===== src/rtl/core_seq_ctrl_if.sv =====
// Memory and trap handshake bundle between the AsteRISC sequencer and its
// instruction memory, data memory and trap/CSR unit.
interface core_seq_ctrl_if;
  logic        imem_req;
  logic        imem_ack;
  logic [31:0] imem_rdata;
  logic        dmem_req;
  logic        dmem_we;
  logic        dmem_ack;
  logic        trap_valid;
  logic [3:0]  trap_cause;
  logic        trap_ack;

  modport master (
    output imem_req,
    input  imem_ack,
    input  imem_rdata,
    output dmem_req,
    output dmem_we,
    input  dmem_ack,
    output trap_valid,
    output trap_cause,
    input  trap_ack
  );

  modport slave (
    input  imem_req,
    output imem_ack,
    output imem_rdata,
    input  dmem_req,
    input  dmem_we,
    output dmem_ack,
    input  trap_valid,
    input  trap_cause,
    output trap_ack
  );
endinterface


===== src/rtl/core_seq_ctrl.sv =====
// AsteRISC RV32I multi-cycle sequencer: fetch, decode/classify, execute,
// memory and writeback control with precise traps and a retire counter.
// Requests, trap status, rf_we and fence_i are registered from the next state.
// pc_en/pc_sel are decoded from the current state because branch direction,
// store completion and trap acceptance are only known in the pulse cycle.
module core_seq_ctrl #(
  parameter int unsigned MEM_TIMEOUT = 16
) (
  input  logic            clk,
  input  logic            rstn,
  core_seq_ctrl_if.master bus,
  input  logic            br_taken,
  output logic [31:0]     ir,
  output logic            rf_we,
  output logic            pc_en,
  output logic [1:0]      pc_sel,
  output logic            fence_i,
  output logic [63:0]     instret,
  output logic [2:0]      state
);
  typedef enum logic [2:0] {
    ST_FETCH = 3'd0, ST_DECODE = 3'd1, ST_EXEC = 3'd2,
    ST_MEM   = 3'd3, ST_WB     = 3'd4, ST_TRAP = 3'd5
  } state_t;

  typedef enum logic [3:0] {
    CLS_ALU = 4'd0, CLS_LOAD = 4'd1, CLS_STORE = 4'd2, CLS_BRANCH = 4'd3,
    CLS_JUMP = 4'd4, CLS_FENCE = 4'd5, CLS_FENCEI = 4'd6, CLS_ECALL = 4'd7,
    CLS_EBREAK = 4'd8, CLS_ILLEGAL = 4'd9
  } cls_t;

  // Last wait-counter value before the data access is declared faulted.
  localparam logic [15:0] WAIT_LAST = 16'(MEM_TIMEOUT - 32'd1);

  localparam logic [3:0] CAUSE_ILLEGAL  = 4'd2;
  localparam logic [3:0] CAUSE_BREAK    = 4'd3;
  localparam logic [3:0] CAUSE_LD_FAULT = 4'd5;
  localparam logic [3:0] CAUSE_ST_FAULT = 4'd7;
  localparam logic [3:0] CAUSE_ECALL    = 4'd11;

  // Map an instruction word onto the RV32I baseline encoding classes.
  function automatic cls_t classify(input logic [31:0] w);
    logic [6:0] f7;
    logic [2:0] f3;
    cls_t       c;
    f7 = w[31:25];
    f3 = w[14:12];
    case (w[6:0])
      7'b0110111, 7'b0010111: c = CLS_ALU;
      7'b1101111:             c = CLS_JUMP;
      7'b1100111:             c = (f3 == 3'b000) ? CLS_JUMP : CLS_ILLEGAL;
      7'b1100011:             c = (f3 != 3'b010 && f3 != 3'b011) ? CLS_BRANCH : CLS_ILLEGAL;
      7'b0000011:             c = (f3 != 3'b011 && f3 != 3'b110 && f3 != 3'b111) ? CLS_LOAD : CLS_ILLEGAL;
      7'b0100011:             c = (f3 == 3'b000 || f3 == 3'b001 || f3 == 3'b010) ? CLS_STORE : CLS_ILLEGAL;
      7'b0010011: begin
        case (f3)
          3'b001:  c = (f7 == 7'b0000000) ? CLS_ALU : CLS_ILLEGAL;
          3'b101:  c = (f7 == 7'b0000000 || f7 == 7'b0100000) ? CLS_ALU : CLS_ILLEGAL;
          default: c = CLS_ALU;
        endcase
      end
      7'b0110011: begin
        if (f7 == 7'b0000000) begin
          c = CLS_ALU;
        end else if (f7 == 7'b0100000 && (f3 == 3'b000 || f3 == 3'b101)) begin
          c = CLS_ALU;
        end else begin
          c = CLS_ILLEGAL;
        end
      end
      7'b0001111: begin
        if (f3 == 3'b000 && w[19:15] == 5'd0 && w[11:7] == 5'd0) begin
          c = CLS_FENCE;
        end else if (w == 32'h0000100F) begin
          c = CLS_FENCEI;
        end else begin
          c = CLS_ILLEGAL;
        end
      end
      7'b1110011: begin
        if (w == 32'h00000073) begin
          c = CLS_ECALL;
        end else if (w == 32'h00100073) begin
          c = CLS_EBREAK;
        end else begin
          c = CLS_ILLEGAL;
        end
      end
      default: c = CLS_ILLEGAL;
    endcase
    return c;
  endfunction

  state_t      state_r, state_nxt_s;
  logic [31:0] ir_r;
  logic [15:0] wait_cnt_r, wait_cnt_nxt_s;
  logic [3:0]  trap_cause_r, cause_nxt_s;
  logic [63:0] instret_r;
  logic        imem_req_r, dmem_req_r, dmem_we_r, trap_valid_r;
  logic        rf_we_r, fence_i_r;
  logic        pc_en_s, retire_s, ir_load_s, writes_rd_s;
  logic [1:0]  pc_sel_s;
  cls_t        cls_s;

  assign cls_s       = classify(ir_r);
  assign writes_rd_s = (cls_s == CLS_ALU || cls_s == CLS_LOAD || cls_s == CLS_JUMP) &&
                       (ir_r[11:7] != 5'd0);

  // State register.
  always_ff @(posedge clk or negedge rstn) begin
    if (!rstn) begin
      state_r <= ST_FETCH;
    end else begin
      state_r <= state_nxt_s;
    end
  end

  // Next-state, trap cause, wait counter and PC-update decode.
  always_comb begin
    state_nxt_s    = state_r;
    wait_cnt_nxt_s = wait_cnt_r;
    cause_nxt_s    = trap_cause_r;
    pc_en_s        = 1'b0;
    pc_sel_s       = 2'd0;
    retire_s       = 1'b0;
    ir_load_s      = 1'b0;
    case (state_r)
      ST_FETCH: begin
        if (imem_req_r && bus.imem_ack) begin
          ir_load_s   = 1'b1;
          state_nxt_s = ST_DECODE;
        end else begin
          state_nxt_s = ST_FETCH;
        end
      end
      ST_DECODE: begin
        case (cls_s)
          CLS_ILLEGAL: begin state_nxt_s = ST_TRAP; cause_nxt_s = CAUSE_ILLEGAL; end
          CLS_ECALL:   begin state_nxt_s = ST_TRAP; cause_nxt_s = CAUSE_ECALL;   end
          CLS_EBREAK:  begin state_nxt_s = ST_TRAP; cause_nxt_s = CAUSE_BREAK;   end
          default:     state_nxt_s = ST_EXEC;
        endcase
      end
      ST_EXEC: begin
        case (cls_s)
          CLS_LOAD, CLS_STORE: begin
            state_nxt_s    = ST_MEM;
            wait_cnt_nxt_s = 16'd0;
          end
          CLS_BRANCH: begin
            pc_en_s     = 1'b1;
            pc_sel_s    = br_taken ? 2'd1 : 2'd0;
            retire_s    = 1'b1;
            state_nxt_s = ST_FETCH;
          end
          default: state_nxt_s = ST_WB;
        endcase
      end
      ST_MEM: begin
        if (bus.dmem_ack) begin
          if (cls_s == CLS_STORE) begin
            pc_en_s     = 1'b1;
            retire_s    = 1'b1;
            state_nxt_s = ST_FETCH;
          end else begin
            state_nxt_s = ST_WB;
          end
        end else if (wait_cnt_r == WAIT_LAST) begin
          state_nxt_s = ST_TRAP;
          cause_nxt_s = (cls_s == CLS_STORE) ? CAUSE_ST_FAULT : CAUSE_LD_FAULT;
        end else begin
          wait_cnt_nxt_s = wait_cnt_r + 16'd1;
        end
      end
      ST_WB: begin
        pc_en_s     = 1'b1;
        pc_sel_s    = (cls_s == CLS_JUMP) ? 2'd1 : 2'd0;
        retire_s    = 1'b1;
        state_nxt_s = ST_FETCH;
      end
      ST_TRAP: begin
        if (bus.trap_ack) begin
          pc_en_s     = 1'b1;
          pc_sel_s    = 2'd2;
          state_nxt_s = ST_FETCH;
        end else begin
          state_nxt_s = ST_TRAP;
        end
      end
      default: state_nxt_s = ST_FETCH;
    endcase
  end

  // Instruction register, MEM wait counter, trap cause and retire counter.
  always_ff @(posedge clk or negedge rstn) begin
    if (!rstn) begin
      ir_r         <= 32'd0;
      wait_cnt_r   <= 16'd0;
      trap_cause_r <= 4'd0;
      instret_r    <= 64'd0;
    end else begin
      if (ir_load_s) begin
        ir_r <= bus.imem_rdata;
      end else begin
        ir_r <= ir_r;
      end
      wait_cnt_r   <= wait_cnt_nxt_s;
      trap_cause_r <= cause_nxt_s;
      if (retire_s) begin
        instret_r <= instret_r + 64'd1;
      end else begin
        instret_r <= instret_r;
      end
    end
  end

  // Requests and strobes registered from the state being entered.
  always_ff @(posedge clk or negedge rstn) begin
    if (!rstn) begin
      imem_req_r   <= 1'b0;
      dmem_req_r   <= 1'b0;
      dmem_we_r    <= 1'b0;
      trap_valid_r <= 1'b0;
      rf_we_r      <= 1'b0;
      fence_i_r    <= 1'b0;
    end else begin
      imem_req_r   <= (state_nxt_s == ST_FETCH);
      dmem_req_r   <= (state_nxt_s == ST_MEM);
      dmem_we_r    <= (state_nxt_s == ST_MEM) && (cls_s == CLS_STORE);
      trap_valid_r <= (state_nxt_s == ST_TRAP);
      rf_we_r      <= (state_nxt_s == ST_WB) && writes_rd_s;
      fence_i_r    <= (state_nxt_s == ST_EXEC) && (cls_s == CLS_FENCEI);
    end
  end

  assign bus.imem_req   = imem_req_r;
  assign bus.dmem_req   = dmem_req_r;
  assign bus.dmem_we    = dmem_we_r;
  assign bus.trap_valid = trap_valid_r;
  assign bus.trap_cause = trap_cause_r;
  assign ir             = ir_r;
  assign rf_we          = rf_we_r;
  assign fence_i        = fence_i_r;
  assign pc_en          = pc_en_s;
  assign pc_sel         = pc_sel_s;
  assign instret        = instret_r;
  assign state          = state_r;
endmodule


===== src/flat_wrapper.sv =====
// flat-port wrapper written by rule: the top's interface ports become plain ports
module core_seq_ctrl_flat 
#(
  parameter int unsigned MEM_TIMEOUT = 16
)
  (clk, rstn, br_taken, ir, rf_we, pc_en, pc_sel, fence_i, instret, state, bus_imem_req, bus_imem_ack, bus_imem_rdata, bus_dmem_req, bus_dmem_we, bus_dmem_ack, bus_trap_valid, bus_trap_cause, bus_trap_ack);
  core_seq_ctrl_if bus_i ();
  input  logic clk;
  input  logic rstn;
  input  logic br_taken;
  output logic [31:0] ir;
  output logic rf_we;
  output logic pc_en;
  output logic [1:0] pc_sel;
  output logic fence_i;
  output logic [63:0] instret;
  output logic [2:0] state;
  output wire logic [$bits(bus_i.imem_req)-1:0] bus_imem_req;
  input wire logic [$bits(bus_i.imem_ack)-1:0] bus_imem_ack;
  input wire logic [$bits(bus_i.imem_rdata)-1:0] bus_imem_rdata;
  output wire logic [$bits(bus_i.dmem_req)-1:0] bus_dmem_req;
  output wire logic [$bits(bus_i.dmem_we)-1:0] bus_dmem_we;
  input wire logic [$bits(bus_i.dmem_ack)-1:0] bus_dmem_ack;
  output wire logic [$bits(bus_i.trap_valid)-1:0] bus_trap_valid;
  output wire logic [$bits(bus_i.trap_cause)-1:0] bus_trap_cause;
  input wire logic [$bits(bus_i.trap_ack)-1:0] bus_trap_ack;
  assign bus_imem_req = bus_i.imem_req;
  assign bus_i.imem_ack = bus_imem_ack;
  assign bus_i.imem_rdata = bus_imem_rdata;
  assign bus_dmem_req = bus_i.dmem_req;
  assign bus_dmem_we = bus_i.dmem_we;
  assign bus_i.dmem_ack = bus_dmem_ack;
  assign bus_trap_valid = bus_i.trap_valid;
  assign bus_trap_cause = bus_i.trap_cause;
  assign bus_i.trap_ack = bus_trap_ack;
  core_seq_ctrl #(.MEM_TIMEOUT(MEM_TIMEOUT)) u_core (.clk(clk), .rstn(rstn), .bus(bus_i), .br_taken(br_taken), .ir(ir), .rf_we(rf_we), .pc_en(pc_en), .pc_sel(pc_sel), .fence_i(fence_i), .instret(instret), .state(state));
endmodule

===== config.mk =====
export PLATFORM = ihp-sg13g2
export DESIGN_NAME = core_seq_ctrl_flat
export DESIGN_NICKNAME = d
export VERILOG_FILES = /design/src/rtl/core_seq_ctrl_if.sv /design/src/rtl/core_seq_ctrl.sv /design/src/flat_wrapper.sv
export SDC_FILE = /design/constraint.sdc
export NUM_CORES = 1
export LEC_CHECK = 0
export ABC_AREA = 1
export BUFFER_PORTS_ARGS = -buffer_cell sg13g2_buf_2
export CORE_UTILIZATION = 39
export DETAILED_ROUTE_END_ITERATION = 8
export MAX_ROUTING_LAYER = Metal4
export PLACE_DENSITY = 0.68
export SLEW_MARGIN = 10
export SYNTH_ARGS = -nofsm -noshare
export SYNTH_HDL_FRONTEND = slang
export SYNTH_SLANG_ARGS = --single-unit

===== constraint.sdc =====
create_clock -name clk -period 3.28 [get_ports clk]
set_input_delay 0.492 -clock clk [delete_from_list [all_inputs] [get_ports clk]]
set_output_delay 0.492 -clock clk [all_outputs]
set_load 0.03 [all_outputs]

# Word-level counts from Yosys, hierarchy flattened
# Index checks and enable logic that the tools add are counted.
dict set report op_classes {
  shifts 0
  reduce_logical 32
  order_cmp 0
  multipliers 0
  bitwise 0
  n_div 0
  n_mux 44
  n_eq_ne 45
  add_sub_neg 2
}
# cell n
set ops {}
lappend ops {{$add A64 B1 Y64 const B} 1}
lappend ops {{$mux W4} 13}
lappend ops {{$mux W16} 3}
lappend ops {{$pmux W4 S10} 1}
lappend ops {{$eq A32 B13 Y1 const B} 1}
lappend ops {{$eq A32 B21 Y1 const B} 1}
lappend ops {{$eq A32 B7 Y1 const B} 1}
lappend ops {{$pmux W16 S2} 1}
lappend ops {{$eq A7 B6 Y1 const B} 4}
lappend ops {{$eq A7 B7 Y1 const B} 4}
lappend ops {{$add A16 B1 Y16 const B} 1}
lappend ops {{$eq A16 B4 Y1 const B} 1}
lappend ops {{$pmux W4 S2} 2}
lappend ops {{$eq A3 B2 Y1 const B} 5}
lappend ops {{$eq A3 B3 Y1 const B} 5}
lappend ops {{$mux W3} 5}
lappend ops {{$pmux W3 S5} 1}
lappend ops {{$eq A7 B5 Y1 const B} 2}
lappend ops {{$eq A4 B3 Y1 const B} 3}
lappend ops {{$pmux W4 S3} 1}
lappend ops {{$logic_and A1 B1 Y1} 11}
lappend ops {{$logic_not A5 Y1} 2}
lappend ops {{$mux W1} 10}
lappend ops {{$logic_not A3 Y1} 3}
lappend ops {{other kinds (24)} 41}
dict set report totals {
  romBits 0
  out_inout_bits 112
  latchBits 0
  wordCells 134
  memories 0
  ff_bits 125
  in_bits 38
  ram_bits 0
}

# Longest topological paths before layout
# Gate-level depths: netlist (run 1).
dict set report depth {
  word_depth 12
  mapped_depth 18
  ltp_nobuf 17
}

# Least setup slack after synthesis (run 1)
# Ideal clock, no wire load.
dict set report synth_path {
  path_kind {register to output}
  startpoint {register u_core.ir_r[0] (netlist: u_core.ir[0])}
  endpoint {output port pc_en}
  n_path_buf 3
  t_required_ps 2788
  t_arrival_ps 1401
  path_slack_ps 1387
  stages_incl_launch_ff 12
  path_cell_list {dfrbpq_1 > nand2_2 > nor3_2 > nand2_2 > nor3_2 > nand3_1 > nand2_2 > buf_8 > inv_1 > buf_1 > buf_1 > nand2b_1}
}
dict set report synth_via {
  elab_chain_cells 8
  word_cells_on_any_way 26
  classes_between {16 x eq/ne; 9 x mux; 1 x reduce/logical}
}
# item line
set synth_rtl {}
lappend synth_rtl {{start: declaration} core_seq_ctrl.sv:95} ;# logic [31:0] ir_r;
lappend synth_rtl {{start signal: assignment} core_seq_ctrl.sv:203} ;# ir_r <= bus.imem_rdata;
lappend synth_rtl {{start signal: assignment} core_seq_ctrl.sv:205} ;# ir_r <= ir_r;
lappend synth_rtl {{$eq A32 B21 Y1 or $eq A32 B13 Y1 (tied branches)} {core_seq_ctrl.sv:83, core_seq_ctrl.sv:74}}
lappend synth_rtl {{$mux W1 or $mux W4 (tied branches)} {core_seq_ctrl.sv:83, core_seq_ctrl.sv:74}}
lappend synth_rtl {{$mux W4 (on tied branches)} {core_seq_ctrl.sv:81, core_seq_ctrl.sv:72}}
lappend synth_rtl {{$pmux W4 S10 *} core_seq_ctrl.sv:48} ;# case (w[6:0])
lappend synth_rtl {{$eq A4 B2 Y1} core_seq_ctrl.sv:161} ;# if (cls_s == CLS_STORE) begin
lappend synth_rtl {{$mux W1} core_seq_ctrl.sv:161}
lappend synth_rtl {{$mux W1} core_seq_ctrl.sv:160} ;# if (bus.dmem_ack) begin
lappend synth_rtl {{$pmux W1 S4 *} core_seq_ctrl.sv:127} ;# case (state_r)
lappend synth_rtl {{end: declaration} flat_wrapper.sv:13} ;# output logic pc_en;
# Every way passes the cells marked *; elsewhere a longest branch is shown, timed or not.

# Final worst setup path (run 1)
# Ends and elaborated chain as after synthesis.

==> summary.md, run 1 <==
| Metric | Value |
|---|---|
| Outcome | `finished, violations left` |
| Failing checks | `fanout limit` |
| Worst setup SP type | `flop` |
| Number of port buffers | `roughly 150` |
| Hold buffer count at CTS | `0` |
| Post-route insts no fill | `around 950` |
| WP data arrival | `1880 ps` |
| DRT Metal2 WL | `between 10,000 and 15,000 um` |
| Relative slew slack | `between 80% and 90%` |
| Total power | `6070 uW` |
| Final Max Slew Viols | `0` |
| GRT Util Overall | `10.0%` |
| FILL cells | `1,706` |
| Synth Register Bits | `roughly 130` |
| RSZ-0062 raised after global routing | `no` |
| GP Congestion | `0.674` |
| H-tree levels | `5` |
| CTS resizes | `0` |
| Setup ws final | `904 ps` |
| Num CTS Buffers | `49` |
| Critical path buffers and inverters | `4` |
| Final core occ | `49.9%` |
| Cell Chain, Critical Path | `nand2_2 > nor3_2 > nand2_2 > nor3_2 > nand3_1 > nand2_2 > buf_1 > inv_1 > buf_1 > nand2b_1 > buf_2` |
| Via count | `5,302` |
| Setup violations, final | `0` |
| Cell family with most CP delay | `simple AND/OR/NAND/NOR gates` |
| Area contributors post-synth | `dfrbpq_1 53%, nand2_1 7.0%, xnor2_1 5.2%, inv_1 4.1%, nor2_1 3.9%` |
| Area grow syn2layout | `25.7%` |
| # DRC | `0` |
| Max stage delay cell, worst path | `dfrbpq_1` |
| Top-level port count | `150` |
| Top-count cell post-synth | `dfrbpq_1` |
| Final net count | `989` |
| Max clock buf depth | `3` |
| Final wirelength | `23,200 um` |
| Clk_skew | `8.63 ps` |
| Crit end category | `primary output` |
| Worst r2r dst | `u_core.instret[63]$_DFFE_PN0P_` |
| Yosys top cell by area | `dfrbpq_1` |
| Vias in the first global route | `5,549` |
| First-pass GRT wire length | `36,100 um` |
| Clock share of power | `33.2%` |
| Clock transition at path regs | `approximately 20 ps` |
| Routed vias/inst | `5.57` |
| Hold endpoint | `u_core.bus.trap_cause[3]$_DFFE_PN0P_` |
| Final min period | `about 2400 ps` |
| Hold Path Origin | `u_core.bus.trap_cause[3]$_DFFE_PN0P_` |
| Max-fanout violation count | `1` |
| Post-synth top area share | `a little over half` |
| Detailed-placement wirelength estimate | `roughly 18,000 um` |
| Post-synth top flop | `dfrbpq_1` |
| Synth Instances | `728` |
| Worst reg2reg setup slack | `1270 ps` |
| Share of cells above drive strength 1 | `24.6%` |
| Seq/Total Area, Yosys | `52.6%` |
| Pwr Density | `415 nW/um2` |
| Cell mode on critical path | `nand2_2` |
| Iteration-0 DRC Markers | `180` |
| Mapped Nets | `766` |
| CTS sink count | `125` |
| Worst path required time | `roughly 2800 ps` |
| RR Startpoint | `u_core.ir[0]$_DFFE_PN0P_` |
| Clk root buf | `buf_8` |
| Int Pwr | `4470 uW` |
| Crit path kind | `flop to primary output` |
| Placed Instances | `900` |
| Crit Path Max Fanout | `7` |
| DRT Pass-1 Iters | `5` |
| Net Switching | `1590 uW` |
| Antenna diode count | `0` |
| Final hold vios | `0` |
| Final worst path period share | `72.5%` |
| Buffer count from post-CTS setup fixing | `0` |
| Max Freq | `between 400 and 500 MHz` |
| Post-Synthesis Cell Area | `11,600 um2` |
| List of most frequent post-synthesis cells | `125 x dfrbpq_1, 113 x nand2_1, 88 x inv_1` |
| Gr ovfl total | `0` |
| Leakage | `1.01 uW` |
| Netlist cell types | `29` |
| Initial antenna violation count | `0` |
| Seq pwr share | `46.0%` |
| YS warnings | `1` |
| Post-DR wirelength/cell | `24.4 um` |
| Largest net degree at the start of global routing | `17` |
| Beginning of the critical path | `u_core.ir[0]$_DFFE_PN0P_` |
| Peak VDD IR | `around 9300 uV` |
| # rows | `45` |
| WL Metal4 | `~250 um` |
| Pre-CTS WS | `1260 ps` |
| Comb power frac | `20.8%` |
| Metal3 wire length | `10,500 um` |
| Tap cells | `0` |
| TritonCTS clock tree | `built` |
| Starting density of the core | `39.7%` |
| Syn_area_per_cell | `16.0 um2` |
| Core area | `roughly 30,000 um2` |
| Final ANT Viol Nets | `0` |
| Worst hold path class | `flop to flop` |
| Slew @ Worst Pin | `310 ps` |
| Worst hold stages | `2` |
| MaxCap Viol Count | `0` |
| Die width | `slightly above 200 um` |
| Die area | `43,200 um2` |
| Cells on worst reg2reg path | `13` |
| Sw frac | `a little over a quarter` |
| Worst skew pair latency | `370 ps` |
| Setup TNS Final | `0 ps` |
| Die height | `208 um` |
| Worst path max stage delay | `240 ps` |
-- metrics by stage --
step,area [um2],hold WS [ps]
after global routing,14600,285
after global placement,13100,269
after CTS,14600,280
final,14600,287
after floorplan,11600,267
after detailed placement,13100,282
-- kinds of logic after synthesis --
family                    synth area share [%]
muxes                                     3.13
xor gates and xnor gates                  6.98
AOI/OAI and AO/OA                         5.58
DFF                                       52.6
buffers and inverters                     5.75
and+or+nand+nor                           26.0
-- worst max-delay path by stage --
| stage | endpoint | slack, ps | cells after the start |
|---|---|---|---|
| floorplan | pc_en | 1390 | 11 |
| global placement | pc_en | 1350 | 11 |
| detailed placement | u_core.instret[63]$_DFFE_PN0P_ | 1260 | 13 |
| CTS | pc_en | 870 | 11 |
| global route | pc_en | 690 | 11 |
| finish | pc_en | 900 | 11 |
-- power groups by stage --
stage | clock network (uW) | registers [uW] | logic (uW)
final | 2020 | 2790 | 1260
after CTS | 2030 | 2800 | 1280
after global routing | 2110 | 2830 | 1380
after global placement | 0 | 2790 | 1270
after detailed placement | 0 | 2810 | 1280
after floorplan | 0 | 3040 | 561
-- tightest hold or removal path, cell delays in order, from the launching register on --
cell      delay (ps)
dfrbpq_1         170
nand2_1           40
o21ai_1           40
-- metal layers --
| metal | up-vias | part of all wire, % | track usage, % |
|---|---|---|---|
| Metal5 | - | 0 | - |
| Metal4 | 0 | 1.1 | 0 |
| Metal3 | 63 | 45 | 12.0 |
| Metal2 | 2328 | 54 | 17.4 |
| Metal1 | 2911 | - | - |
-- placed cells by master, fill, tap and decap left out, types with 30 or more instances in the layout --
cell type / count
a21oi_1: 38
inv_1: 91
dfrbpq_1: 125
buf_1: 38
nand3_1: 42
buf_2: 149
nor2_1: 63
xnor2_1: 42
nand2_1: 113
o21ai_1: 30
buf_8: 33
-- registers in the layout, indices dropped and copies added, names as in the netlist --
name / flops
u_core.rf_we: 1
u_core.bus.trap_valid: 1
u_core.bus.dmem_req: 1
u_core.bus.trap_cause: 4
u_core.bus.imem_req: 1
u_core.state: 3
u_core.instret: 64
u_core.bus.dmem_we: 1
u_core.wait_cnt_r: 16
u_core.ir: 32
u_core.fence_i: 1
-- area by class of cell --
| cell class | count | area, um2 | share of cell area [%] |
|---|---|---|---|
| Sequential cell | 125 | 6120 | 41.9 |
| Clock buffer | 49 | 1500 | 10.3 |
| Inverter | 92 | 508 | 3.47 |
| Timing Repair Buffer | 187 | 1630 | 11.1 |
| Multi-Input combinational cell | 496 | 4850 | 33.2 |
| Clock inverter | 3 | 16.3 | 0.112 |
(Power assumes the default switching activity.)
==> run 2: changes to the inputs <==
--- a/config.mk
+++ b/config.mk
@@ -5,7 +5,7 @@
 export SDC_FILE = /design/constraint.sdc
 export NUM_CORES = 1
 export LEC_CHECK = 0
-export ABC_AREA = 1
+export ABC_AREA = 0
 export BUFFER_PORTS_ARGS = -buffer_cell sg13g2_buf_2
 export CORE_UTILIZATION = 39
 export DETAILED_ROUTE_END_ITERATION = 8
==> constraint.sdc (replaced) <==
create_clock -name clk -period 2.3 [get_ports clk]
set_input_delay 0.345 -clock clk [delete_from_list [all_inputs] [get_ports clk]]
set_output_delay 0.345 -clock clk [all_outputs]
set_load 0.03 [all_outputs]
==> run 2 against run 1 <==
The flow still finishes with violations (fanout limit). Critical path depth is 2 lower. Final cell count down 14%. Non-clock buffer count grew 6. Worst hold slack got worse by 150 ps. Worst setup slack got worse by 610 ps. Wire length decreased by 2.2%. Sequential power is 34% higher. Register-to-register slack worse by 980 ps. Flip-flop and latch count stayed put.
==> summary.md, run 2 <==
| Metric | Value |
|---|---|
| GRT Util Overall | `10.3% (+0.28 points)` |
| WP data arrival | `2260 ps (+380 ps)` |
| Crit Path Max Fanout | `8 (+1)` |
| DRT Pass-1 Iters | `4 (-1)` |
| Area contributors post-synth | `dfrbpq_1 55%, xnor2_1 6.2%, mux2_1 4.2%, nand2_1 3.6%, o21ai_1 3.3%` |
| Area grow syn2layout | `25.6% (about the same)` |
| Crit path kind | `flop to flop` |
| Largest family of logic cells by synthesized area | `simple AND/OR/NAND/NOR gates` |
| Post-DR wirelength/cell | `27.9 um (+14%)` |
| Share of cells above drive strength 1 | `25.8% (+1.2 points)` |
| Final Max Slew Viols | `0 (unchanged)` |
| Max stage delay cell, worst path | `and4_1` |
| Top-count cell post-synth | `dfrbpq_1` |
| # rows | `44 (-2.2%)` |
| H-tree levels | `5 (unchanged)` |
| Post-route insts no fill | `815 (-14%)` |
| List of most frequent post-synthesis cells | `125 x dfrbpq_1, 55 x nand2_1, 48 x xnor2_1` |
| Synth Instances | `600 (-18%)` |
| Syn_area_per_cell | `18.6 um2 (+16%)` |
| Setup violations, final | `0 (unchanged)` |
| Die height | `204 um (-1.7%)` |
| Final ANT Viol Nets | `0 (unchanged)` |
| Final net count | `852 (-14%)` |
| Max Freq | `between 400 and 500 MHz` |
| Number of port buffers | `149 (unchanged)` |
| Vias in the first global route | `5,211 (-6.1%)` |
| Detailed-placement wirelength estimate | `17,700 um (-4.2%)` |
| Clk_skew | `7.60 ps (-1.03 ps)` |
| Antenna diode count | `0 (unchanged)` |
| Initial antenna violation count | `0 (unchanged)` |
| Worst skew pair latency | `370 ps (about the same)` |
| Max-fanout violation count | `1 (unchanged)` |
| Routed vias/inst | `6.00 (+7.6%)` |
| Leakage | `0.983 uW (-2.4%)` |
| Mapped Nets | `638 (-17%)` |
| Cell Chain, Critical Path | `nor2_1 > and4_1 > o21ai_1 > a21oi_2 > and2_1 > nand4_1 > buf_1 > nor3_1 > xor2_1` |
| Worst path required time | `2540 ps (-250 ps)` |
| Iteration-0 DRC Markers | `244 (+36%)` |
| Relative slew slack | `87.0% (-0.62 points)` |
| GP Congestion | `0.745 (+11%)` |
| Post-synth top flop | `dfrbpq_1` |
| Hold Slack | `141 ps (-146 ps)` |
| Core area | `28,100 um2 (-4.1%)` |
| XOR/XNOR share of the synthesized area | `8.45% (+1.5 points)` |
| Starting density of the core | `39.7% (about the same)` |
| Post-Synthesis Cell Area | `11,200 um2 (-4.1%)` |
| Worst setup SP type | `flop` |
| # DRC | `0 (unchanged)` |
| Tap cells | `0 (unchanged)` |
| Slew @ Worst Pin | `326 ps (+15.7 ps)` |
| Worst hold path class | `input port to flop` |
| CTS sink count | `125 (unchanged)` |
| Final min period | `2010 ps` |
| Most frequent cells in the layout | `150 x buf_2, 125 x dfrbpq_1, 55 x nand2_1, 48 x xnor2_1, 43 x buf_1` |
| Peak VDD IR | `11,600 uV (+25%)` |
| Final hold vios | `0 (unchanged)` |
| RSZ-0062 raised after global routing | `no` |
| Clk root buf | `buf_8` |
| Top-level port count | `150 (unchanged)` |
| Leading cell type in the layout, fill and taps excluded | `buf_2` |
| Final wirelength | `22,700 um (-2.2%)` |
| Synth Register Bits | `125 (unchanged)` |
| Die width | `204 um (-1.7%)` |
| Hold buffer count at CTS | `0 (unchanged)` |
| Pwr Density | `580 nW/um2 (+40%)` |
| Max clock buf depth | `3 (unchanged)` |
| Via count | `4,886 (-7.8%)` |
| CTS resizes | `0 (unchanged)` |
| Failing checks | `fanout limit` |
| Max reg flops | `64 (unchanged)` |
| YS warnings | `1 (unchanged)` |
| Gr ovfl total | `0 (unchanged)` |
| Compound-cell area share of the yosys netlist | `6.76% (+1.2 points)` |
| Num CTS Buffers | `49 (unchanged)` |
| Final worst path period share | `87.4%` |
| Buffer count from post-CTS setup fixing | `0 (unchanged)` |
| Outcome | `finished, violations left` |
| Largest net degree at the start of global routing | `17 (unchanged)` |
| Die area | `41,700 um2 (-3.4%)` |
| Netlist cell types | `37 (+28%)` |
| TritonCTS clock tree | `built` |
| Clock transition at path regs | `20 ps (about the same)` |
| Post-synthesis simple-gate area fraction | `21.4% (-4.5 points)` |
| Post-synth top area share | `54.8% (+2.2 points)` |
| First-pass GRT wire length | `35,400 um (-2.0%)` |
| MaxCap Viol Count | `0 (unchanged)` |
| Yosys top cell by area | `dfrbpq_1` |
| Placed Instances | `763 (-15%)` |
| Worst path max stage delay | `260 ps (+20 ps)` |
| Seq/Total Area, Yosys | `54.8% (+2.2 points)` |
| Mux contribution to synthesized area | `4.40% (+1.3 points)` |
| Crit end category | `flop` |
| Setup TNS Final | `0 ps (unchanged)` |
## run 2: layout make-up
| cell class | count | area, um2 |
|---|---|---|
| fill | 1568 | 14100 |
| sequential | 125 | 6120 |
| multi-input combinational | 423 | 4580 |
| timing repair buffer | 193 | 1670 |
| clock buffer | 49 | 1500 |
| inverter | 22 | 120 |
| clock inverter | 3 | 16.3 |
## run 2: cell families (layout without fill, tap and decap cells)
| family | Yosys count | after routing |
|---|---|---|
| simple gates | 254 | 254 |
| xor+xnor | 65 | 65 |
| flops | 125 | 125 |
| compound gates | 77 | 77 |
| mux | 27 | 27 |
| buf+inv | 52 | 267 |
## run 2: stage by stage
| step | cell area (um2) | util (%) | setup slack (ps) | power (uW) |
|---|---|---|---|---|
| final | 14000 | 49.9 | 289 | 8130 |
| after global routing | 14000 | 49.9 | 82.7 | 8440 |
| after CTS | 14000 | 49.9 | 249 | 8170 |
| after detailed placement | 12500 | 44.5 | 242 | 5290 |
| after global placement | 12500 | 44.5 | 268 | 5280 |
| after floorplan | 11200 | - | 535 | 4760 |
## run 2: final timing paths
kind	startpoint	to	slack [ps]	cells after the start
min	bus_imem_rdata[13]	u_core.ir[13]$_DFFE_PN0P_	140	3
max reg2reg	u_core.ir[2]$_DFFE_PN0P_	u_core.instret[59]$_DFFE_PN0P_	290	9
min in group asynchronous	rstn	u_core.instret[9]$_DFFE_PN0P_	380	2
max	u_core.ir[2]$_DFFE_PN0P_	u_core.instret[59]$_DFFE_PN0P_	290	9
min reg2reg	u_core.instret[60]$_DFFE_PN0P_	u_core.instret[60]$_DFFE_PN0P_	290	1
max in group asynchronous	rstn	u_core.ir[5]$_DFFE_PN0P_	1370	4
## run 2: power by group
group,internal (uW),switching (uW)
combinational,601,912
sequential,3470,274
clock,2060,806
total,6130,1990
## run 2: worst max-delay path: cells and delay by family (launching register included)
kind            cells  cell delay, ps
compound gates      2             330
xor+xnor            1             130
buf+inv             1             200
flops               1             240
simple gates        5            1000
## run 2: per-layer routing
layer,up-vias,wire length (um),GRT usage (%)
Metal1,2628,-,-
Metal2,2186,11100,16.8
Metal3,72,11300,13.2
Metal4,0,306,0.0213
Metal5,-,0,-
==> run 3: changes to the inputs <==
--- a/config.mk
+++ b/config.mk
@@ -8,9 +8,10 @@
 export ABC_AREA = 0
 export BUFFER_PORTS_ARGS = -buffer_cell sg13g2_buf_2
 export CORE_UTILIZATION = 39
+export CTS_BUF_LIST = sg13g2_buf_8
 export DETAILED_ROUTE_END_ITERATION = 8
 export MAX_ROUTING_LAYER = Metal4
-export PLACE_DENSITY = 0.68
+export PLACE_DENSITY = 0.6
 export SLEW_MARGIN = 10
 export SYNTH_ARGS = -nofsm -noshare
 export SYNTH_HDL_FRONTEND = slang
==> run 3 against run 2 <==
Critical path depth is the same. The flow still finishes with violations (fanout limit). Clock power fell by 21%. Highest routed layer unchanged. Worst hold slack improved by 69 ps. Sequential share of layout area grew 1.0 points.
==> summary.md, run 3 (synthesized netlist as in run 2, its figures left out) <==
| Metric | Value |
|---|---|
| Setup TNS Final | `0 ps (unchanged)` |
| Leakage | `0.979 uW (-0.40%)` |
| # DRC | `0 (unchanged)` |
| Number of port buffers | `149 (unchanged)` |
| Core area | `28,100 um2 (unchanged)` |
| Num CTS Buffers | `49 (unchanged)` |
| Most frequent cells in the layout | `151 x buf_2, 125 x dfrbpq_1, 55 x nand2_1, 49 x buf_8, 48 x xnor2_1` |
| Final ANT Viol Nets | `0 (unchanged)` |
| GP Congestion | `0.736 (-1.3%)` |
| FILL cells | `1,655 (+5.5%)` |
| Cell Chain, Critical Path | `or4_1 > nor4_2 > a21o_1 > nand4_1 > a221oi_1 > a21oi_1 > buf_1 > o21ai_1 > o21ai_1` |
| Gr ovfl total | `0 (unchanged)` |
| Worst path max stage delay | `280 ps (+20 ps)` |
| Crit end category | `flop` |
| DRT Pass-1 Iters | `4 (unchanged)` |
| Slew @ Worst Pin | `347 ps (+21.0 ps)` |
| Largest net degree at the start of global routing | `17 (unchanged)` |
| Die height | `204 um (unchanged)` |
| Top-level port count | `150 (unchanged)` |
| # rows | `44 (unchanged)` |
| Hold buffer count at CTS | `0 (unchanged)` |
| Worst path required time | `2470 ps (-70 ps)` |
| Failing checks | `fanout limit` |
| Clk_skew | `4.80 ps (-2.80 ps)` |
| Final hold vios | `0 (unchanged)` |
| Clock transition at path regs | `20 ps (about the same)` |
| Vias in the first global route | `5,349 (+2.6%)` |
| Crit path kind | `flop to flop` |
| Worst skew pair latency | `300 ps (-70 ps)` |
| Area grow syn2layout | `22.6%` |
| Outcome | `finished, violations left` |
| Max-fanout violation count | `1 (unchanged)` |
| Cell mode on critical path | `o21ai_1` |
| Share of cells above drive strength 1 | `25.8% (+0.028 points)` |
| GRT Util Overall | `10.4% (+0.13 points)` |
| Worst reg2reg setup slack | `240 ps (-50 ps)` |
| Metal4 Resource Use GR | `0% (-0.021 points)` |
| GRT Metal2 Usage | `18.0% (+1.2 points)` |
| H-tree levels | `5 (unchanged)` |
| Peak VDD IR | `11,600 uV (about the same)` |
| WP data arrival | `2230 ps (-30 ps)` |
| GRT busiest layer | `Metal2` |
| Routed vias/inst | `6.20 (+3.3%)` |
| Starting density of the core | `39.7% (unchanged)` |
| Final wirelength | `23,200 um (+2.2%)` |
| Max reg flops | `64 (unchanged)` |
| Clk root buf | `buf_8` |
| Final net count | `855 (+0.35%)` |
| CTS resizes | `0 (unchanged)` |
| Total power | `7560 uW (-7.0%)` |
| Buffer count from post-CTS setup fixing | `0 (unchanged)` |
| Worst setup SP type | `flop` |
| Antenna diode count | `0 (unchanged)` |
| Max Freq | `485 MHz (-2.5%)` |
| Critical path buffers and inverters | `1 (unchanged)` |
| Leading cell type in the layout, fill and taps excluded | `buf_2` |
| MaxCap Viol Count | `0 (unchanged)` |
| Initial antenna violation count | `0 (unchanged)` |
| Final worst path period share | `89.6% (+2.2 points)` |
| Setup violations, final | `0 (unchanged)` |
| Die area | `41,700 um2 (unchanged)` |
| Metal3 Use GR | `12.5% (-0.62 points)` |
| TritonCTS clock tree | `built` |
| CTS sink count | `125 (unchanged)` |
| Worst hold path class | `input port to flop` |
| Final min period | `2060 ps (+50.6 ps)` |
| RSZ-0062 raised after global routing | `no` |
| Cell family with most CP delay | `compound AO/OA/AOI/OAI gates` |
| Max stage delay cell, worst path | `a21oi_1` |
| Post-DR wirelength/cell | `28.4 um (+1.8%)` |
| Relative slew slack | `86.2% (-0.84 points)` |
| Via count | `5,068 (+3.7%)` |
| Detailed-placement wirelength estimate | `18,200 um (+3.1%)` |
| Tap cells | `0 (unchanged)` |
| First-pass GRT wire length | `36,200 um (+2.4%)` |
| Iteration-0 DRC Markers | `330 (+35%)` |
| Crit Path Max Fanout | `7 (-1)` |
| Max clock buf depth | `3 (unchanged)` |
| Final Max Slew Viols | `0 (unchanged)` |
| Pwr Density | `552 nW/um2 (-4.8%)` |
| Die width | `204 um (unchanged)` |
==> run 3: cell types whose count changed in the layout (fill, tap and decap cells not counted) <==
cell    delta
buf_8     +16
buf_1      +2
buf_16    -16
buf_2      +1
==> run 3: through the flow <==
step           area [um2]  hold WS, ps  cells  setup slack, ps  util [%]
6_report            13700          209    818              238      48.7
5_1_grt             13700          187    818             51.2      48.7
4_1_cts             13700          190    818              250      48.7
3_5_place_dp        12500          269    766              276      44.6
3_3_place_gp        12500          268    766              369      44.6
2_1_floorplan       11200          270    600              535         -
==> run 3: cell type report <==
type	instances	area [um2]	share of cell area, %
flip-flops and latches	125	6120	44.7
clock buffers	49	1160	8.44
inverters	22	120	0.874
clock inverters	3	16.3	0.119
multi-input cells	423	4580	33.5
repair buffers	196	1700	12.4
==> run 3: final timing paths <==
check                                               startpoint                                 to  cells after the start
worst max-delay path                 u_core.ir[11]$_DFFE_PN0P_  u_core.wait_cnt_r[12]$_DFFE_PN0P_                      9
min in group asynchronous                                 rstn           u_core.ir[8]$_DFFE_PN0P_                      2
max in group asynchronous                                 rstn     u_core.instret[61]$_DFFE_PN0P_                      4
worst min-delay path                         bus_imem_rdata[3]           u_core.ir[3]$_DFFE_PN0P_                      3
worst min register to register  u_core.instret[63]$_DFFE_PN0P_     u_core.instret[63]$_DFFE_PN0P_                      1
worst max register to register       u_core.ir[11]$_DFFE_PN0P_  u_core.wait_cnt_r[12]$_DFFE_PN0P_                      9
==> run 3: where the power goes <==
group	switching, uW	internal, uW
Clock	723	1560
Combinational	928	602
Sequential	273	3470
==> run 3: per-layer routing <==
layer   wire, um  share of wire, %
Metal5         0                 0
Metal4       578               2.5
Metal3     11000                48
Metal2     11600                50
==> run 3: worst register-to-register path, stage delays in order, from the launching register on <==
cell and delay [ps]:
dfrbpq_1 180, or4_1 250, nor4_2 260, a21o_1 180
nand4_1 160, a221oi_1 250, a21oi_1 280, buf_1 180
o21ai_1 130, o21ai_1 70
